`src/rtl/uart_file_xfer.sv`:
```
`default_nettype none
// ============================================================================
// Module   : uart_file_xfer
// Purpose  : UART console passthrough plus size-prefixed file send/receive
//            between a UART byte stream and a local word-wide RAM.
// Revision : 1.0  initial release
// ============================================================================
module uart_file_xfer #(
  parameter int DATA_W = 32,
  parameter int ADDR_W = 16,
  parameter int SIZE_B = 4
) (
  input  logic                  clk,
  input  logic                  resetn,
  input  logic [7:0]            rx_data,
  input  logic                  rx_valid,
  output logic                  rx_ready,
  output logic [7:0]            tx_data,
  output logic                  tx_valid,
  input  logic                  tx_ready,
  input  logic [31:0]           cfg_send_size,
  output logic [7:0]            con_data,
  output logic                  con_valid,
  output logic                  mem_en,
  output logic [DATA_W/8-1:0]   mem_we,
  output logic [ADDR_W-1:0]     mem_addr,
  output logic [DATA_W-1:0]     mem_wdata,
  input  logic [DATA_W-1:0]     mem_rdata,
  output logic [31:0]           rcv_size,
  output logic                  busy,
  output logic                  finished
);
  localparam int            NB        = DATA_W / 8;
  localparam int            LW        = (NB > 1) ? $clog2(NB) : 1;
  localparam logic [LW-1:0] LANE_LAST = LW'(NB - 1);
  localparam logic [1:0]    HDR_LAST  = 2'(SIZE_B - 1);

  typedef enum logic [2:0] {
    S_IDLE, S_TX_SIZE, S_TX_RD, S_TX_LD, S_TX_DATA, S_RX_SIZE, S_RX_DATA, S_FINISHED
  } state_t;

  state_t              state_q;
  logic [1:0]          rst_sync_q;
  logic                rst_n_int;
  logic [31:0]         size_q, hdr_q, byte_cnt_q;
  logic [ADDR_W-1:0]   word_q;
  logic [DATA_W-1:0]   shift_q, pack_q;
  logic [NB-1:0]       mask_q;
  logic [LW-1:0]       lane_q;
  logic [1:0]          hdr_idx_q;
  logic                rx_ready_q, tx_valid_q, con_valid_q, mem_en_q, busy_q, finished_q;
  logic [7:0]          tx_data_q, con_data_q;
  logic [NB-1:0]       mem_we_q;
  logic [ADDR_W-1:0]   mem_addr_q;
  logic [DATA_W-1:0]   mem_wdata_q;
  logic [31:0]         rcv_size_q;

  logic [31:0]         byte_cnt_d, hdr_d, rsize_d;
  logic [DATA_W-1:0]   shift_d, pack_d;
  logic [NB-1:0]       mask_d;

  // Reset asserts asynchronously but releases on a clock edge.
  always_ff @(posedge clk or negedge resetn) begin
    if (!resetn) rst_sync_q <= 2'b00;
    else         rst_sync_q <= {rst_sync_q[0], 1'b1};
  end
  assign rst_n_int = rst_sync_q[1];

  assign byte_cnt_d = byte_cnt_q + 32'd1;
  assign hdr_d      = hdr_q >> 8;
  assign shift_d    = shift_q >> 8;

  always_comb begin
    rsize_d = rcv_size_q;
    pack_d  = pack_q;
    mask_d  = mask_q;
    for (int k = 0; k < SIZE_B; k++)
      if (hdr_idx_q == 2'(k)) rsize_d[8*k +: 8] = rx_data;
    for (int k = 0; k < NB; k++)
      if (lane_q == LW'(k)) begin
        pack_d[8*k +: 8] = rx_data;
        mask_d[k]        = 1'b1;
      end
  end

  always_ff @(posedge clk or negedge rst_n_int) begin
    if (!rst_n_int) begin
      state_q     <= S_IDLE;
      size_q      <= '0;
      hdr_q       <= '0;
      byte_cnt_q  <= '0;
      word_q      <= '0;
      shift_q     <= '0;
      pack_q      <= '0;
      mask_q      <= '0;
      lane_q      <= '0;
      hdr_idx_q   <= '0;
      rx_ready_q  <= 1'b0;
      tx_valid_q  <= 1'b0;
      tx_data_q   <= '0;
      con_valid_q <= 1'b0;
      con_data_q  <= '0;
      mem_en_q    <= 1'b0;
      mem_we_q    <= '0;
      mem_addr_q  <= '0;
      mem_wdata_q <= '0;
      rcv_size_q  <= '0;
      busy_q      <= 1'b0;
      finished_q  <= 1'b0;
    end else begin
      con_valid_q <= 1'b0;
      case (state_q)
        S_IDLE: begin
          if (rx_valid && rx_ready_q) begin
            case (rx_data)
              8'h02: begin
                size_q     <= cfg_send_size;
                hdr_q      <= cfg_send_size >> 8;
                byte_cnt_q <= '0;
                word_q     <= '0;
                hdr_idx_q  <= '0;
                tx_data_q  <= cfg_send_size[7:0];
                tx_valid_q <= 1'b1;
                rx_ready_q <= 1'b0;
                busy_q     <= 1'b1;
                state_q    <= S_TX_SIZE;
              end
              8'h03: begin
                rcv_size_q <= '0;
                hdr_idx_q  <= '0;
                busy_q     <= 1'b1;
                state_q    <= S_RX_SIZE;
              end
              8'h04: begin
                finished_q <= 1'b1;
                rx_ready_q <= 1'b0;
                state_q    <= S_FINISHED;
              end
              default: begin
                con_data_q  <= rx_data;
                con_valid_q <= 1'b1;
              end
            endcase
          end else begin
            rx_ready_q <= 1'b1;
          end
        end
        S_TX_SIZE: begin
          if (tx_valid_q && tx_ready) begin
            if (hdr_idx_q == HDR_LAST) begin
              tx_valid_q <= 1'b0;
              if (size_q == 32'd0) begin
                busy_q     <= 1'b0;
                rx_ready_q <= 1'b1;
                state_q    <= S_IDLE;
              end else begin
                mem_en_q   <= 1'b1;
                mem_addr_q <= word_q;
                state_q    <= S_TX_RD;
              end
            end else begin
              hdr_idx_q <= hdr_idx_q + 2'd1;
              tx_data_q <= hdr_q[7:0];
              hdr_q     <= hdr_d;
            end
          end
        end
        S_TX_RD: begin
          mem_en_q <= 1'b0;
          state_q  <= S_TX_LD;
        end
        S_TX_LD: begin
          tx_data_q  <= mem_rdata[7:0];
          shift_q    <= mem_rdata >> 8;
          tx_valid_q <= 1'b1;
          lane_q     <= '0;
          state_q    <= S_TX_DATA;
        end
        S_TX_DATA: begin
          if (tx_valid_q && tx_ready) begin
            byte_cnt_q <= byte_cnt_d;
            lane_q     <= lane_q + LW'(1);
            if (byte_cnt_d == size_q) begin
              tx_valid_q <= 1'b0;
              busy_q     <= 1'b0;
              rx_ready_q <= 1'b1;
              state_q    <= S_IDLE;
            end else if (lane_q == LANE_LAST) begin
              tx_valid_q <= 1'b0;
              word_q     <= word_q + ADDR_W'(1);
              mem_addr_q <= word_q + ADDR_W'(1);
              mem_en_q   <= 1'b1;
              state_q    <= S_TX_RD;
            end else begin
              tx_data_q <= shift_q[7:0];
              shift_q   <= shift_d;
            end
          end
        end
        S_RX_SIZE: begin
          if (rx_valid && rx_ready_q) begin
            rcv_size_q <= rsize_d;
            hdr_idx_q  <= hdr_idx_q + 2'd1;
            if (hdr_idx_q == HDR_LAST) begin
              if (rsize_d == 32'd0) begin
                busy_q  <= 1'b0;
                state_q <= S_IDLE;
              end else begin
                byte_cnt_q <= '0;
                word_q     <= '0;
                lane_q     <= '0;
                pack_q     <= '0;
                mask_q     <= '0;
                state_q    <= S_RX_DATA;
              end
            end
          end
        end
        S_RX_DATA: begin
          // mem_en_q marks the write cycle; rx is stalled during it.
          if (mem_en_q) begin
            mem_en_q   <= 1'b0;
            mem_we_q   <= '0;
            word_q     <= word_q + ADDR_W'(1);
            lane_q     <= '0;
            pack_q     <= '0;
            mask_q     <= '0;
            rx_ready_q <= 1'b1;
            if (byte_cnt_q == rcv_size_q) begin
              busy_q  <= 1'b0;
              state_q <= S_IDLE;
            end
          end else if (rx_valid && rx_ready_q) begin
            byte_cnt_q <= byte_cnt_d;
            pack_q     <= pack_d;
            mask_q     <= mask_d;
            lane_q     <= lane_q + LW'(1);
            if (lane_q == LANE_LAST || byte_cnt_d == rcv_size_q) begin
              rx_ready_q  <= 1'b0;
              mem_en_q    <= 1'b1;
              mem_we_q    <= mask_d;
              mem_wdata_q <= pack_d;
              mem_addr_q  <= word_q;
            end
          end
        end
        S_FINISHED: begin
          rx_ready_q <= 1'b0;
          tx_valid_q <= 1'b0;
        end
        default: state_q <= S_IDLE;
      endcase
    end
  end

  assign rx_ready  = rx_ready_q;
  assign tx_data   = tx_data_q;
  assign tx_valid  = tx_valid_q;
  assign con_data  = con_data_q;
  assign con_valid = con_valid_q;
  assign mem_en    = mem_en_q;
  assign mem_we    = mem_we_q;
  assign mem_addr  = mem_addr_q;
  assign mem_wdata = mem_wdata_q;
  assign rcv_size  = rcv_size_q;
  assign busy      = busy_q;
  assign finished  = finished_q;

endmodule
`default_nettype wire

```
`config.mk`:
```
export PLATFORM = asap7
export DESIGN_NAME = uart_file_xfer
export DESIGN_NICKNAME = d
export VERILOG_FILES = /design/src/rtl/uart_file_xfer.sv
export SDC_FILE = /design/constraint.sdc
export NUM_CORES = 1
export LEC_CHECK = 0
export BUFFER_PORTS_ARGS = -buffer_cell BUFx4_ASAP7_75t_R
export CORE_AREA = 1 1 22.3 22.5
export CORNER = TC
export DETAILED_ROUTE_END_ITERATION = 12
export DIE_AREA = 0 0 23.3 23.5
export PLACE_DENSITY = 0.78
export SYNTH_ARGS = -nofsm -noshare
export SYNTH_HDL_FRONTEND = slang
export SYNTH_SLANG_ARGS = --single-unit
```
`constraint.sdc`:
```
# times in ps, capacitances in fF
create_clock -name clk -period 800 [get_ports clk]
set_input_delay 160 -clock clk [delete_from_list [all_inputs] [get_ports clk]]
set_output_delay 160 -clock clk [all_outputs]
set_load 3 [all_outputs]
```
`asap7_excerpts/config.mk`:
```
# From asap7/config.mk (excerpt)
# A value set with ?= is a default, which the design's own settings replace.
export DONT_USE_CELLS          = *x1p*_ASAP7* *xp*_ASAP7*
export DONT_USE_CELLS          += SDF* ICG*
export IO_PLACER_H             ?= M4
export IO_PLACER_V             ?= M5
export MIN_ROUTING_LAYER       ?= M2
export MIN_CLK_ROUTING_LAYER   ?= M4
export MAX_ROUTING_LAYER       ?= M7
```
`asap7_excerpts/tech.lef`:
```
# From asap7/lef/asap7_tech_1x_201209.lef (excerpt)
LAYER M2
  TYPE ROUTING ;
  DIRECTION HORIZONTAL ;
  WIDTH 0.018 ;
  PITCH 0.045 0.036 ;
END M2
LAYER M3
  TYPE ROUTING ;
  DIRECTION VERTICAL ;
  PITCH 0.036 ;
  WIDTH 0.018 ;
END M3
LAYER M4
  TYPE ROUTING ;
  DIRECTION HORIZONTAL ;
  PITCH 0.048 ;
  WIDTH 0.024 ;
END M4
LAYER M5
  TYPE ROUTING ;
  DIRECTION VERTICAL ;
  PITCH 0.048 ;
  WIDTH 0.024 ;
END M5
LAYER M6
  TYPE ROUTING ;
  DIRECTION HORIZONTAL ;
  PITCH 0.064 ;
  WIDTH 0.032 ;
END M6
LAYER M7
  TYPE ROUTING ;
  DIRECTION VERTICAL ;
  PITCH 0.064 ;
  WIDTH 0.032 ;
  TYPE ROUTING ;
  DIRECTION VERTICAL ;
END M7
# From asap7/lef/asap7sc7p5t_28_R_1x_220121a.lef (excerpt)
SITE asap7sc7p5t
  CLASS CORE ;
  SIZE 0.054 BY 0.270 ;
END asap7sc7p5t
```
`asap7_excerpts/setRC.tcl`:
```
# From asap7/setRC.tcl (excerpt)
# Resistance in kohm and capacitance in fF, per um of wire. Final timing uses extracted values instead.
set_layer_rc -layer M2 -resistance 4.62311E-02 -capacitance 1.84542E-01
set_layer_rc -layer M3 -resistance 3.63251E-02 -capacitance 1.53955E-01
set_layer_rc -layer M4 -resistance 2.03083E-02 -capacitance 1.89434E-01
set_layer_rc -layer M5 -resistance 1.93005E-02 -capacitance 1.71593E-01
set_layer_rc -layer M6 -resistance 1.18619E-02 -capacitance 1.76146E-01
set_layer_rc -layer M7 -resistance 1.25311E-02 -capacitance 1.47030E-01
set_wire_rc -signal -resistance 3.23151E-02 -capacitance 1.73323E-01
set_wire_rc -clock -resistance 5.13971E-02 -capacitance 1.44549E-01
```
`asap7_excerpts/cells.lib`:
```
/* Parts of the Liberty data used for synthesis and timing (excerpt, values as in the source). It
   holds, for a selection of cell families, the type with the most instances after synthesis of the
   first run. It also covers part of the worst setup path after layout of the first run. Delay
   tables are given for some arcs of that path, cut to the rows and columns near its slews and
   loads. Of an arc's conditions, only those that set its delay on the path are kept. Units and
   nominal conditions, the same in each file, are given once. Everything else is left out. */
/* asap7/lib/NLDM/asap7sc7p5t_AO_RVT_TT_nldm_211120.lib.gz */
library (asap7sc7p5t_AO_RVT_TT_nldm_211120) {
  delay_model : table_lookup;
  capacitive_load_unit (1,ff);
  leakage_power_unit : "1pW";
  time_unit : "1ps";
  voltage_unit : "1V";
  nom_temperature : 25;
  nom_voltage : 0.7;
  operating_conditions (PVT_0P7V_25C) {
    process : 1;
    temperature : 25;
    voltage : 0.7;
  }
  lu_table_template (delay_template_7x7_x1) {
    variable_1 : input_net_transition;
    variable_2 : total_output_net_capacitance;
  }
  cell (AO21x1_ASAP7_75t_R) {
    area : 0.08748;
    leakage_power () {
      value : 121.333;
    }
    pin (Y) {
      direction : output;
      function : "(A1 * A2) + (B)";
      max_capacitance : 46.08;
    }
    pin (A1) {
      direction : input;
      capacitance : 0.556025;
      rise_capacitance : 0.556025;
      fall_capacitance : 0.547479;
    }
    pin (A2) {
      direction : input;
      capacitance : 0.57002;
      rise_capacitance : 0.57002;
      fall_capacitance : 0.56961;
    }
    pin (B) {
      direction : input;
      capacitance : 0.570737;
      rise_capacitance : 0.56451;
      fall_capacitance : 0.570737;
    }
  }
  cell (AOI21x1_ASAP7_75t_R) {
    area : 0.11664;
    pin (Y) {
      direction : output;
      function : "(!A1 * !B) + (!A2 * !B)";
      max_capacitance : 23.04;
      timing () {
        related_pin : "A2";
        timing_sense : negative_unate;
        timing_type : combinational;
        cell_fall (delay_template_7x7_x1) {
          index_1 ("20, 40, 80");
          index_2 ("0.72, 1.44");
          values ( \
            "10.9649, 13.3614", \
            "13.8808, 16.7794", \
            "17.7701, 21.5903" \
          );
        }
      }
    }
    pin (A1) {
      direction : input;
      capacitance : 1.11252;
      rise_capacitance : 1.09883;
      fall_capacitance : 1.11252;
    }
    pin (A2) {
      direction : input;
      capacitance : 0.963289;
      rise_capacitance : 0.963289;
      fall_capacitance : 0.962465;
    }
    pin (B) {
      direction : input;
      capacitance : 1.13437;
      rise_capacitance : 1.13437;
      fall_capacitance : 1.1324;
    }
  }
}
/* asap7/lib/NLDM/asap7sc7p5t_INVBUF_RVT_TT_nldm_220122.lib.gz */
library (asap7sc7p5t_INVBUF_RVT_TT_nldm_211120) {
  lu_table_template (delay_template_7x7_x1) {
    variable_1 : input_net_transition;
    variable_2 : total_output_net_capacitance;
  }
  cell (BUFx3_ASAP7_75t_R) {
    area : 0.08748;
    pin (Y) {
      direction : output;
      function : "A";
      max_capacitance : 92.16;
      timing () {
        related_pin : "A";
        timing_sense : positive_unate;
        timing_type : combinational;
        cell_fall (delay_template_7x7_x1) {
          index_1 ("20, 40, 80");
          index_2 ("11.52, 23.04, 46.08");
          values ( \
            "34.4761, 47.1618, 72.2073", \
            "41.1153, 53.6814, 78.6843", \
            "50.3196, 63.009, 88.0221" \
          );
        }
      }
    }
    pin (A) {
      direction : input;
      capacitance : 0.62959;
      rise_capacitance : 0.62959;
      fall_capacitance : 0.629566;
    }
  }
  cell (INVx1_ASAP7_75t_R) {
    area : 0.04374;
    leakage_power () {
      value : 51.1588;
    }
    pin (Y) {
      direction : output;
      function : "!A";
      max_capacitance : 46.08;
    }
    pin (A) {
      direction : input;
      capacitance : 0.619928;
      rise_capacitance : 0.619928;
      fall_capacitance : 0.619647;
    }
  }
}
/* asap7/lib/NLDM/asap7sc7p5t_SEQ_RVT_TT_nldm_220123.lib */
library (asap7sc7p5t_SEQ_RVT_TT_nldm_220123) {
  lu_table_template (delay_template_7x7) {
    variable_1 : input_net_transition;
    variable_2 : total_output_net_capacitance;
  }
  cell (DFFASRHQNx1_ASAP7_75t_R) {
    area : 0.37908;
    leakage_power () {
      value : 288.555;
    }
    pin (QN) {
      direction : output;
      function : "IQN";
      max_capacitance : 46.08;
      timing () {
        related_pin : "CLK";
        timing_sense : non_unate;
        timing_type : rising_edge;
        cell_fall (delay_template_7x7) {
          index_1 ("10, 20");
          index_2 ("5.76, 11.52");
          values ( \
            "82.3745, 103.994", \
            "85.7377, 107.359" \
          );
        }
      }
    }
    pin (CLK) {
      direction : input;
      capacitance : 0.462899;
      rise_capacitance : 0.462899;
      fall_capacitance : 0.461096;
    }
    pin (D) {
      direction : input;
      capacitance : 0.561679;
      rise_capacitance : 0.561679;
      fall_capacitance : 0.558755;
    }
    pin (RESETN) {
      direction : input;
      capacitance : 0.73979;
      rise_capacitance : 0.73979;
      fall_capacitance : 0.737324;
    }
    pin (SETN) {
      direction : input;
      capacitance : 1.07945;
      rise_capacitance : 1.07724;
      fall_capacitance : 1.07945;
    }
    ff (IQN,IQNN) {
      clear : "!SETN";
      clocked_on : "CLK";
      next_state : "!D";
      preset : "!RESETN";
    }
  }
}
/* asap7/lib/NLDM/asap7sc7p5t_SIMPLE_RVT_TT_nldm_211120.lib.gz */
library (asap7sc7p5t_SIMPLE_RVT_TT_nldm_211120) {
  lu_table_template (delay_template_7x7_x1) {
    variable_1 : input_net_transition;
    variable_2 : total_output_net_capacitance;
  }
  cell (OR4x1_ASAP7_75t_R) {
    area : 0.10206;
    pin (Y) {
      direction : output;
      function : "(A) + (B) + (C) + (D)";
      max_capacitance : 46.08;
      timing () {
        related_pin : "A";
        timing_sense : positive_unate;
        timing_type : combinational;
        cell_fall (delay_template_7x7_x1) {
          index_1 ("80, 160");
          index_2 ("1.44, 2.88, 5.76, 11.52");
          values ( \
            "53.5045, 60.4767, 71.8602, 91.7959", \
            "66.7744, 73.6248, 84.9738, 105.066" \
          );
        }
      }
    }
    pin (A) {
      direction : input;
      capacitance : 0.596175;
      rise_capacitance : 0.596175;
      fall_capacitance : 0.592498;
    }
    pin (B) {
      direction : input;
      capacitance : 0.551855;
      rise_capacitance : 0.541074;
      fall_capacitance : 0.551855;
    }
    pin (C) {
      direction : input;
      capacitance : 0.547777;
      rise_capacitance : 0.537029;
      fall_capacitance : 0.547777;
    }
    pin (D) {
      direction : input;
      capacitance : 0.567232;
      rise_capacitance : 0.554792;
      fall_capacitance : 0.567232;
    }
  }
  cell (XNOR2x2_ASAP7_75t_R) {
    area : 0.16038;
    pin (Y) {
      direction : output;
      function : "(A * B) + (!A * !B)";
      max_capacitance : 92.16;
      timing () {
        related_pin : "B";
        timing_sense : positive_unate;
        timing_type : combinational;
        when : "A";
        cell_fall (delay_template_7x7_x1) {
          index_1 ("10, 20");
          index_2 ("1.44, 2.88");
          values ( \
            "27.3931, 31.0147", \
            "29.8218, 33.4497" \
          );
        }
      }
    }
    pin (A) {
      direction : input;
      capacitance : 0.972655;
      rise_capacitance : 0.968393;
      fall_capacitance : 0.972655;
    }
    pin (B) {
      direction : input;
      capacitance : 0.940348;
      rise_capacitance : 0.940348;
      fall_capacitance : 0.83577;
    }
  }
}
```
# Cells and area after synthesis of the first run, for the excerpt's cell types
# synth_cells_by_type
lib_cell	n	total_area_um2
DFFASRHQNx1	279	105.763
INVx1	218	9.535
AO21x1	191	16.709
XNOR2x2	71	11.387
AOI21x1	54	6.299
OR4x1	28	2.858
BUFx3	7	0.612
other types (33)	915	92.991
all cells	1763	246.154

# Cell delays on the worst setup path of the routed design of the first run
# Loads are pin plus wire capacitance. Wire resistance can move a delay away from a plain table lookup.
# layout_launch
kind	register -> register
launch_clock_arrival_ps	87.0
# layout_arcs
lib_cell	pins	edge_in_out	wire_delay_in_ps	in_slew_ps	fanout	load_cap_fF	arc_delay_ps
DFFASRHQNx1	CLK -> QN	rise -> fall	0.0	18.3	10	9.04	96.4
OR5x1	C -> Y	fall -> fall	1.8	82.3	16	13.45	106.6
OR4x1	A -> Y	fall -> fall	2.8	107.4	6	5.63	75.5
BUFx3	A -> Y	fall -> fall	0.6	50.1	17	16.66	47.6
OR2x2	B -> Y	fall -> fall	3.3	46.7	4	3.06	38.4
XNOR2x2	B -> Y	fall -> fall	0.3	17.7	2	2.18	31.0
AO221x1	A2 -> Y	fall -> fall	0.1	15.6	1	0.62	31.5
OR5x1	E -> Y	fall -> fall	0.1	11.3	3	2.88	58.4
OR5x1	A -> Y	fall -> fall	0.3	32.2	4	4.91	62.5
AOI21x1	A2 -> Y	fall -> rise	1.2	48.1	16	13.97	72.4
BUFx3	A -> Y	rise -> rise	2.2	133.1	9	9.94	51.4
AOI21x1	A2 -> Y	rise -> fall	1.2	36.6	1	0.84	13.8
# layout_path_end
arrival_time_ps	786.6
t_required_ps	875.5
setup_slack_ps	88.9

==> results of run 1 <==
cell families (layout without fill, tap and decap cells):
family,Yosys count,count (layout),share of synthesized area
AOI/OAI and AO/OA,558,558,0.246
xor gates and xnor gates,91,91,0.0593
buffers and inverters,347,442,0.0795
DFF,279,279,0.430
other,1,280,0.000178
and+or+nand+nor,487,487,0.186
cell usage in the layout, fill, tap and decap left out, drive strengths merged, types with 3 or more instances in the layout:
| cell | n |
|---|---|
| AND2 | 33 |
| AND3 | 72 |
| AND4 | 30 |
| AND5 | 19 |
| AO21 | 192 |
| AO22 | 33 |
| AO221 | 3 |
| AO32 | 59 |
| AOI21 | 54 |
| AOI211 | 4 |
| AOI22 | 8 |
| BUF | 219 |
| DFFASRHQN | 279 |
| INV | 222 |
| NAND2 | 108 |
| NAND3 | 3 |
| NOR2 | 82 |
| NOR3 | 13 |
| OA21 | 90 |
| OA211 | 46 |
| OAI21 | 36 |
| OAI22 | 25 |
| OR2 | 28 |
| OR3 | 56 |
| OR4 | 28 |
| OR5 | 15 |
| TIEHI | 280 |
| XNOR2 | 72 |
| XOR2 | 19 |
area by class of cell:
type	instances	area (µm²)	share of cell area
Clock buffer	22	5.95	0.0213
Clock inverter	5	0.685	0.00245
Inverter	218	9.64	0.0345
Multi-Input combinational cell	1136	121	0.432
Sequential cell	279	106	0.378
Tap cell	158	4.61	0.0165
Tie cell	280	12.2	0.0438
Timing Repair Buffer	197	19.9	0.0713
final timing paths:
kind	endpoint	slack, ps
worst max-delay path	shift_q[11]$_DFFE_PN0P_	89
worst min-delay path	rst_sync_q[1]$_DFF_PN0_	47
worst max register to register	shift_q[11]$_DFFE_PN0P_	89
worst min register to register	rst_sync_q[1]$_DFF_PN0_	47
max in group asynchronous	size_q[16]$_DFFE_PN0P_	497
min in group asynchronous	rst_sync_q[0]$_DFF_PN0_	67
state kept, by name, summed over array words and instances, names as in the netlist, 2 cells and up:
register	cells
con_data	8
byte_cnt_q	32
tx_data	8
pack_q	32
size_q	32
mask_q	4
rcv_size	32
lane_q	2
shift_q	24
word_q	16
mem_addr	16
mem_wdata	32
mem_we	4
hdr_idx_q	2
hdr_q	24
rst_sync_q	2
state_q	3
metal layers:
metal  GRT usage  routed length (µm)  vias up
M2         0.294                1870    10200
M4        0.0274                 758      238
M3         0.269                3020     1697
M5        0.0288                 219        4
M6             0                   3        0
M1             -                   -     6571
M7             0                   0        -
metrics by stage:
step	hold WS (ps)	std cells	util	setup WS, ps
after detailed placement	48.3	2268	0.603	113
after global routing	48.7	2295	0.618	75.1
after CTS	47.9	2295	0.618	104
final	46.9	2295	0.618	88.9
after floorplan	46.6	2042	-	219
after global placement	47.5	2268	0.603	120
power breakdown:
part / internal [mW] / total [mW] / leakage (nW) / switching, mW
Combinational: 0.0116 / 0.0380 / 196 / 0.0262
Clock: 0.160 / 0.306 / 9.85 / 0.146
Sequential: 0.283 / 0.284 / 47.9 / 0.000163
Total: 0.455 / 0.628 / 253 / 0.173
worst max-delay path, stage by stage (launching register included):
cell and delay [ps]:
DFFASRHQNx1 96, OR5x1 107, OR4x1 76, BUFx3 48, OR2x2 38, XNOR2x2 31, AO221x1 31, OR5x1 58
OR5x1 62, AOI21x1 72, BUFx3 51, AOI21x1 14
==> out/metrics.csv, run 1 <==
metric,value,unit
ctsResizeCount,0,
required,875,ps
initial_core_util,0.544,
clock-sinks,279,
antenna_left,0,
rr_worst_depth,11,
ys_top_cells_by_count,"DFFASRHQNx1 (279), INVx1 (218), AO21x1 (191), BUFx2 (116), NAND2x1 (107)",
grt_pass1_wl,9.00,mm
synth.avg_cell_area,0.140,µm²
rows,79,
async_flop_share,1.00,
die_h,23.5,µm
cts_tree,done,
postCtsSetupBuffers,0,
hp-class,reg -> reg,
total_power,0.628,mW
place_area,273,µm²
grt_max_degree,122,
synthCells,1763,
ys_seq_elements,279,
root_buffer,BUFx8,
totalWireLength,5.87,mm
synth.distinct_cells,40,
vias,18700,
relSlewSlack,0.0551,
core_region_area,453,µm²
layout_min_cycle_time,711,ps
synth_top_area_share,0.430,
setup_violations,0,
r2r-start,byte_cnt_q[2]$_DFFE_PN0P_,
drv_cap,0,
yosysMostFrequentCell,DFFASRHQNx1,
critPathLaunch,byte_cnt_q[2]$_DFFE_PN0P_,
grt_overflow,0,
period_share,0.889,
status,finished clean,
io_pins,182,
diodes,0,
die_area,548,µm²
cp-end-kind,flop,
cts_buffers,17,
htree_levels,1,
p_leak,253,nW
route.detailed.drc,0,
fin_skew,11.5,ps
setup.worst_path.class,reg -> reg,
synth_ff_type,DFFASRHQNx1,
routabilityCongestion,0.635,
powerDensity,2240,nW/µm²
viasPerCell,8.16,
critPathArrivalTime,787,ps
firstDrtPassIters,4,
fin_nets,2205,
grt_util_all_layers,0.127,
ctsHoldBuffers,0,
fillers,2316,
synth_area_leader_cell,DFFASRHQNx1,
dp_hpwl,4.33,mm
ys_seq_area_frac,0.430,
setup-tns-final,0,ps
wl_per_cell,2.56,µm
whs_path_depth,1,
start_kind,flop,
peakVddDrop,0.00190,V
path_clk_slew,18,ps
hold_violations,0,
synth_area,246,µm²
yosys_warnings,1,
fin_area,280,µm²
io_buffers,181,
slew_violations,0,
rsz0062_at_grt,no,
layout-drive-gt1-share,0.243,
clock_latency,90,ps
drt_iter0_markers,628,
grt_pass1_vias,16600,
worst_slew_pin_slew,302,ps
die_w,23.3,µm
cp_max_fo,17,
worstHoldStart,rst_sync_q[0]$_DFF_PN0_,
fmax,1.41,GHz
synth.area.top_cells,"DFFASRHQNx1 (43%), AO21x1 (6.8%), XNOR2x2 (4.6%)",
clock_path_buffers,3,
area_growth_syn_to_layout,13.6,%
Note: power is estimated with default switching activity, not from simulation.
==> run 2: changes to the inputs <==
--- a/config.mk
+++ b/config.mk
@@ -10,6 +10,7 @@
 export CORNER = TC
 export DETAILED_ROUTE_END_ITERATION = 12
 export DIE_AREA = 0 0 23.3 23.5
+export MAX_ROUTING_LAYER = M5
 export PLACE_DENSITY = 0.78
 export SYNTH_ARGS = -nofsm -noshare
 export SYNTH_HDL_FRONTEND = slang
==> run 2 against run 1 <==
Sequential power hardly changed. Critical path type unchanged. First-iteration DRC count is 5.6% lower. The run now ends with max-slew violations unresolved. Largest power group unchanged. Clock skew is 2.3 ps lower.
==> out/metrics.csv, run 2 (synthesis gave the netlist of run 1 again) <==
metric,value,unit,change
route.detailed.drc,0,,unchanged
diodes,0,,unchanged
placed_cells,2268,,unchanged
r2r-end,shift_q[1]$_DFFE_PN0P_,,
postCtsSetupBuffers,0,,unchanged
drt_iter0_markers,593,,-5.6%
rr_worst_depth,11,,unchanged
peakVddDrop,0.00170,V,-11%
p_comb_frac,0.061,,about the same
setup_violations,0,,unchanged
fin_skew,9.16,ps,-2.30 ps
required,878,ps,+2 ps
clock_latency,87,ps,-3 ps
cp-end-kind,flop,,
cp_max_fo,17,,unchanged
htree_levels,1,,unchanged
mostFrequentLayoutCells,"TIEHIx1 (280), DFFASRHQNx1 (279), INVx1 (217), AO21x1 (191), BUFx4 (181)",,
grt_overflow,0,,unchanged
wl_per_cell,2.59,µm,+1.0%
setup.worst_path.class,reg -> reg,,
clkPwrFrac,0.486,,about the same
critPathArrivalTime,788,ps,+2 ps
cts_buffers,17,,unchanged
path_clk_slew,18,ps,about the same
die_w,23.3,µm,unchanged
clock_path_buffers,3,,unchanged
status,finished with violations,,
grt_pass1_wl,9.15,mm,+1.6%
io_pins,182,,unchanged
io_buffers,181,,unchanged
violations,max-slew violations,,
place_area,273,µm²,unchanged
drv_cap,0,,unchanged
p_leak,253,nW,about the same
layout-drive-gt1-share,0.243,,-0.000354
powerDensity,2240,nW/µm²,about the same
whs_endpoint,rst_sync_q[1]$_DFF_PN0_,,
swShare,0.273,,-0.00210
grt_max_degree,123,,+0.82%
grt_pass1_vias,16600,,+0.11%
whs_path_depth,1,,unchanged
initial_core_util,0.544,,unchanged
utilization,0.617,,about the same
clock-sinks,279,,unchanged
vias,18600,,-0.78%
cts_tree,done,,
start_kind,flop,,
firstDrtPassIters,6,,+2
root_buffer,BUFx8,,
viasPerCell,8.10,,-0.74%
period_share,0.888,,about the same
antenna_left,0,,unchanged
fin_area,279,µm²,about the same
seqPwrFrac,0.453,,about the same
fin_nets,2205,,unchanged
dp_hpwl,4.38,mm,+1.3%
hp-class,reg -> reg,,
r2r_setup_slack,90,ps,about the same
relSlewSlack,-0.00591,,-0.0610
worst_slew_pin_slew,322,ps,+19.5 ps
fmax,1.41,GHz,about the same
totalWireLength,5.93,mm,+0.97%
slew_violations,8,,+8
die_h,23.5,µm,unchanged
worstHoldStart,rst_sync_q[0]$_DFF_PN0_,,
r2r-start,byte_cnt_q[2]$_DFFE_PN0P_,,
final_common_cell,TIEHIx1,,
area_growth_syn_to_layout,13.5,%,about the same
die_area,548,µm²,unchanged
hold_violations,0,,unchanged
rsz0062_at_grt,no,,
ctsResizeCount,0,,unchanged
grt_util_all_layers,0.168,,+0.0411
final_cells,2294,,-0.044%
layout_min_cycle_time,710,ps,-0.625 ps
holdWs,46.6,ps,-0.233 ps
rows,79,,unchanged
power.switching,0.171,mW,-0.94%
ctsHoldBuffers,0,,unchanged
setup-tns-final,0,ps,unchanged
core_region_area,453,µm²,unchanged
routabilityCongestion,0.731,,+15%
intPower,0.455,mW,+0.11%
[run 2: changes by cell type in the layout (fill, tap and decap cells not counted), sizes merged]
cell / change
BUF: +2
INV: -2
CKINVDC: -1
[run 2: critical path: stages, from the launching register on]
cell         delay [ps]
DFFASRHQNx1          95
OR5x1               106
OR4x1                75
BUFx3                48
OR2x2                38
XNOR2x2              31
AO221x1              32
OR5x1                59
OR5x1                64
AOI21x1              73
BUFx3                52
AOI21x1              13
[run 2: cell type report]
type	instances	area, µm²
clock buffer	24	6.07
clock inverter	2	0.335
fill	2351	173
inverter	218	9.64
multi-input combinational	1136	121
sequential	279	106
tap	158	4.61
tie	280	12.2
timing repair buffer	197	19.9
[run 2: power by group through the flow]
stage,sequential [mW],combinational [mW],clock (mW)
final,0.284,0.0381,0.305
after floorplan,0.293,0.0225,0
after global routing,0.283,0.0405,0.318
after detailed placement,0.291,0.0375,0
after CTS,0.284,0.0375,0.306
after global placement,0.291,0.0373,0
[run 2: metrics by stage]
stage | setup slack [ps] | total power, mW
after floorplan | 219 | 0.315
after global placement | 120 | 0.328
after detailed placement | 110 | 0.329
after CTS | 104 | 0.628
after global routing | 78.2 | 0.642
final | 89.5 | 0.627
[run 2: layer usage]
layer | routed length (µm) | vias up | global-route usage
M1 | - | 6571 | -
M7 | 0 | - | -
M6 | 0 | 0 | -
M5 | 212 | 0 | 0.0262
M3 | 3070 | 1577 | 0.278
M2 | 1970 | 10200 | 0.301
M4 | 681 | 245 | 0.0205
[run 2: worst max path at each step]
stage,startpoint,end,slack (ps)
floorplan,byte_cnt_q[2]$_DFFE_PN0P_,shift_q[10]$_DFFE_PN0P_,219
global placement,byte_cnt_q[2]$_DFFE_PN0P_,shift_q[9]$_DFFE_PN0P_,120
detailed placement,byte_cnt_q[2]$_DFFE_PN0P_,shift_q[21]$_DFFE_PN0P_,110
CTS,byte_cnt_q[2]$_DFFE_PN0P_,shift_q[1]$_DFFE_PN0P_,104
global route,byte_cnt_q[2]$_DFFE_PN0P_,shift_q[1]$_DFFE_PN0P_,78
finish,byte_cnt_q[2]$_DFFE_PN0P_,shift_q[1]$_DFFE_PN0P_,90
==> run 3: changes to the inputs <==
--- a/config.mk
+++ b/config.mk
@@ -12,6 +12,7 @@
 export DIE_AREA = 0 0 23.3 23.5
 export MAX_ROUTING_LAYER = M5
 export PLACE_DENSITY = 0.78
+export SLEW_MARGIN = 20
 export SYNTH_ARGS = -nofsm -noshare
 export SYNTH_HDL_FRONTEND = slang
 export SYNTH_SLANG_ARGS = --single-unit
==> constraint.sdc (replaced) <==
# times in ps, capacitances in fF
create_clock -name clk -period 800 [get_ports clk]
set_input_delay 160 -clock clk [delete_from_list [all_inputs] [get_ports clk]]
set_output_delay 160 -clock clk [all_outputs]
set_load 2 [all_outputs]
==> run 3 against run 2 <==
The flow now finishes without violations. Combinational power up 5.8%. Global-route usage stayed put. Die area is the same. Highest routed layer unchanged. Critical path type unchanged. Largest cell class unchanged. Setup slack better by 2.6 ps. Register-to-register slack better by 3 ps. Largest power group unchanged. Fmax is 0.37% higher. Via count is 0.29% higher. Final cell count increased by 0.13%. Clock power barely moved. Critical path depth is the same. Hold slack improved by 0.12 ps.
==> out/metrics.csv, run 3 (synthesis gave the netlist of run 1 again) <==
metric,value,unit,change
status,finished clean,,
fmax,1.41,GHz,+0.37%
grt_overflow,0,,unchanged
root_buffer,BUFx8,,
slew_violations,0,,-8
grt_max_degree,123,,unchanged
diodes,0,,unchanged
clock-sinks,279,,unchanged
drv_cap,0,,unchanged
cp-end-kind,flop,,
ctsHoldBuffers,0,,unchanged
start_kind,flop,,
io_buffers,181,,unchanged
setup.worst_path.class,reg -> reg,,
rows,79,,unchanged
critPathArrivalTime,787,ps,-2 ps
die_h,23.5,µm,unchanged
grt_pass1_wl,9.15,mm,unchanged
initial_core_util,0.544,,unchanged
fillers,2343,,-0.34%
grt_pass1_vias,16600,,unchanged
vias,18600,,+0.29%
peakVddDrop,0.00171,V,+0.53%
die_w,23.3,µm,unchanged
hp-class,reg -> reg,,
worst_slew_pin_slew,232,ps,-89.8 ps
path_clk_slew,17,ps,about the same
htree_levels,1,,unchanged
rsz0062_at_grt,no,,
route.detailed.drc,0,,unchanged
powerDensity,2240,nW/µm²,-0.11%
viasPerCell,8.11,,+0.15%
fin_skew,9.18,ps,+0.0239 ps
postCtsSetupBuffers,0,,unchanged
io_pins,182,,unchanged
die_area,548,µm²,unchanged
routabilityCongestion,0.731,,unchanged
dp_hpwl,4.38,mm,unchanged
holdWs,46.7,ps,+0.115 ps
clock_latency,89,ps,+2 ps
antenna_left,0,,unchanged
cts_tree,done,,
cp_max_fo,17,,unchanged
relSlewSlack,0.275,,+0.281
firstDrtPassIters,4,,-2
layout-drive-gt1-share,0.244,,+0.00106
grt_util_all_layers,0.168,,unchanged
fin_nets,2208,,+0.14%
totalWireLength,5.95,mm,+0.24%
wl_per_cell,2.59,µm,+0.11%
hold_violations,0,,unchanged
drt_iter0_markers,617,,+4.0%
area_growth_syn_to_layout,14.0,%,
mostFrequentLayoutCells,"TIEHIx1 (280), DFFASRHQNx1 (279), INVx1 (217), AO21x1 (191), BUFx4 (181)",,
clock_path_buffers,3,,unchanged
total_power,0.629,mW,+0.36%
ctsResizeCount,0,,unchanged
p_leak,255,nW,+0.85%
layout_min_cycle_time,708,ps,-2.59 ps
period_share,0.885,,-0.00324
required,879,ps,about the same
setup_violations,0,,unchanged
final_common_cell,TIEHIx1,,
core_region_area,453,µm²,unchanged
cts_buffers,17,,unchanged
setup-tns-final,0,ps,unchanged
run 3: changes by cell type in the layout (fill, tap and decap cells not counted):
cell / previous run / this run
BUFx24: 0 / 3
run 3: area by class of cell:
class,count,area (µm²),share of cell area
multi-input combinational,1136,121,0.430
sequential,279,106,0.377
timing repair buffer,200,21.2,0.0757
tie,280,12.2,0.0436
inverter,218,9.64,0.0343
clock buffer,24,6.07,0.0216
tap,158,4.61,0.0164
clock inverter,2,0.335,0.00119
run 3: where the power goes:
part	internal, mW	switching [mW]	total, mW
registers	0.283	0.000164	0.284
logic	0.0135	0.0266	0.0403
clock network	0.160	0.145	0.305
run 3: worst max-delay path: stages, from the launching register on:
cell and delay (ps):
DFFASRHQNx1 96, OR5x1 106, OR4x1 76, BUFx3 48, OR2x2 38, XNOR2x2 31
AO221x1 32, OR5x1 59, OR5x1 63, AOI21x1 73, BUFx3 51, AOI21x1 13
run 3: worst paths after layout:
kind | startpoint | endpoint | slack [ps] | cells past startpoint
max | byte_cnt_q[2]$_DFFE_PN0P_ | shift_q[1]$_DFFE_PN0P_ | 92 | 11
min | rst_sync_q[0]$_DFF_PN0_ | rst_sync_q[1]$_DFF_PN0_ | 47 | 1
max reg2reg | byte_cnt_q[2]$_DFFE_PN0P_ | shift_q[1]$_DFFE_PN0P_ | 92 | 11
min reg2reg | rst_sync_q[0]$_DFF_PN0_ | rst_sync_q[1]$_DFF_PN0_ | 47 | 1
max in group asynchronous | rst_sync_q[1]$_DFF_PN0_ | size_q[26]$_DFFE_PN0P_ | 498 | 3
min in group asynchronous | rst_sync_q[1]$_DFF_PN0_ | byte_cnt_q[15]$_DFFE_PN0P_ | 63 | 1
run 3: stage by stage:
step           instances  worst slack (ps)  utilization  cell area, µm²
3_5_place_dp        2268               110        0.603             273
3_3_place_gp        2268               120        0.603             273
5_1_grt             2297              78.2        0.620             281
6_report            2297              92.1        0.620             281
2_1_floorplan       2042               219            -             258
4_1_cts             2294               104        0.617             279
run 3: layer usage:
layer	vias up	wire [µm]	GRT usage
M2	10300	1990	0.301
M3	1536	3090	0.278
M1	6577	-	-
M7	-	0	-
M4	204	658	0.0205
M6	0	0	-
M5	0	198	0.0262
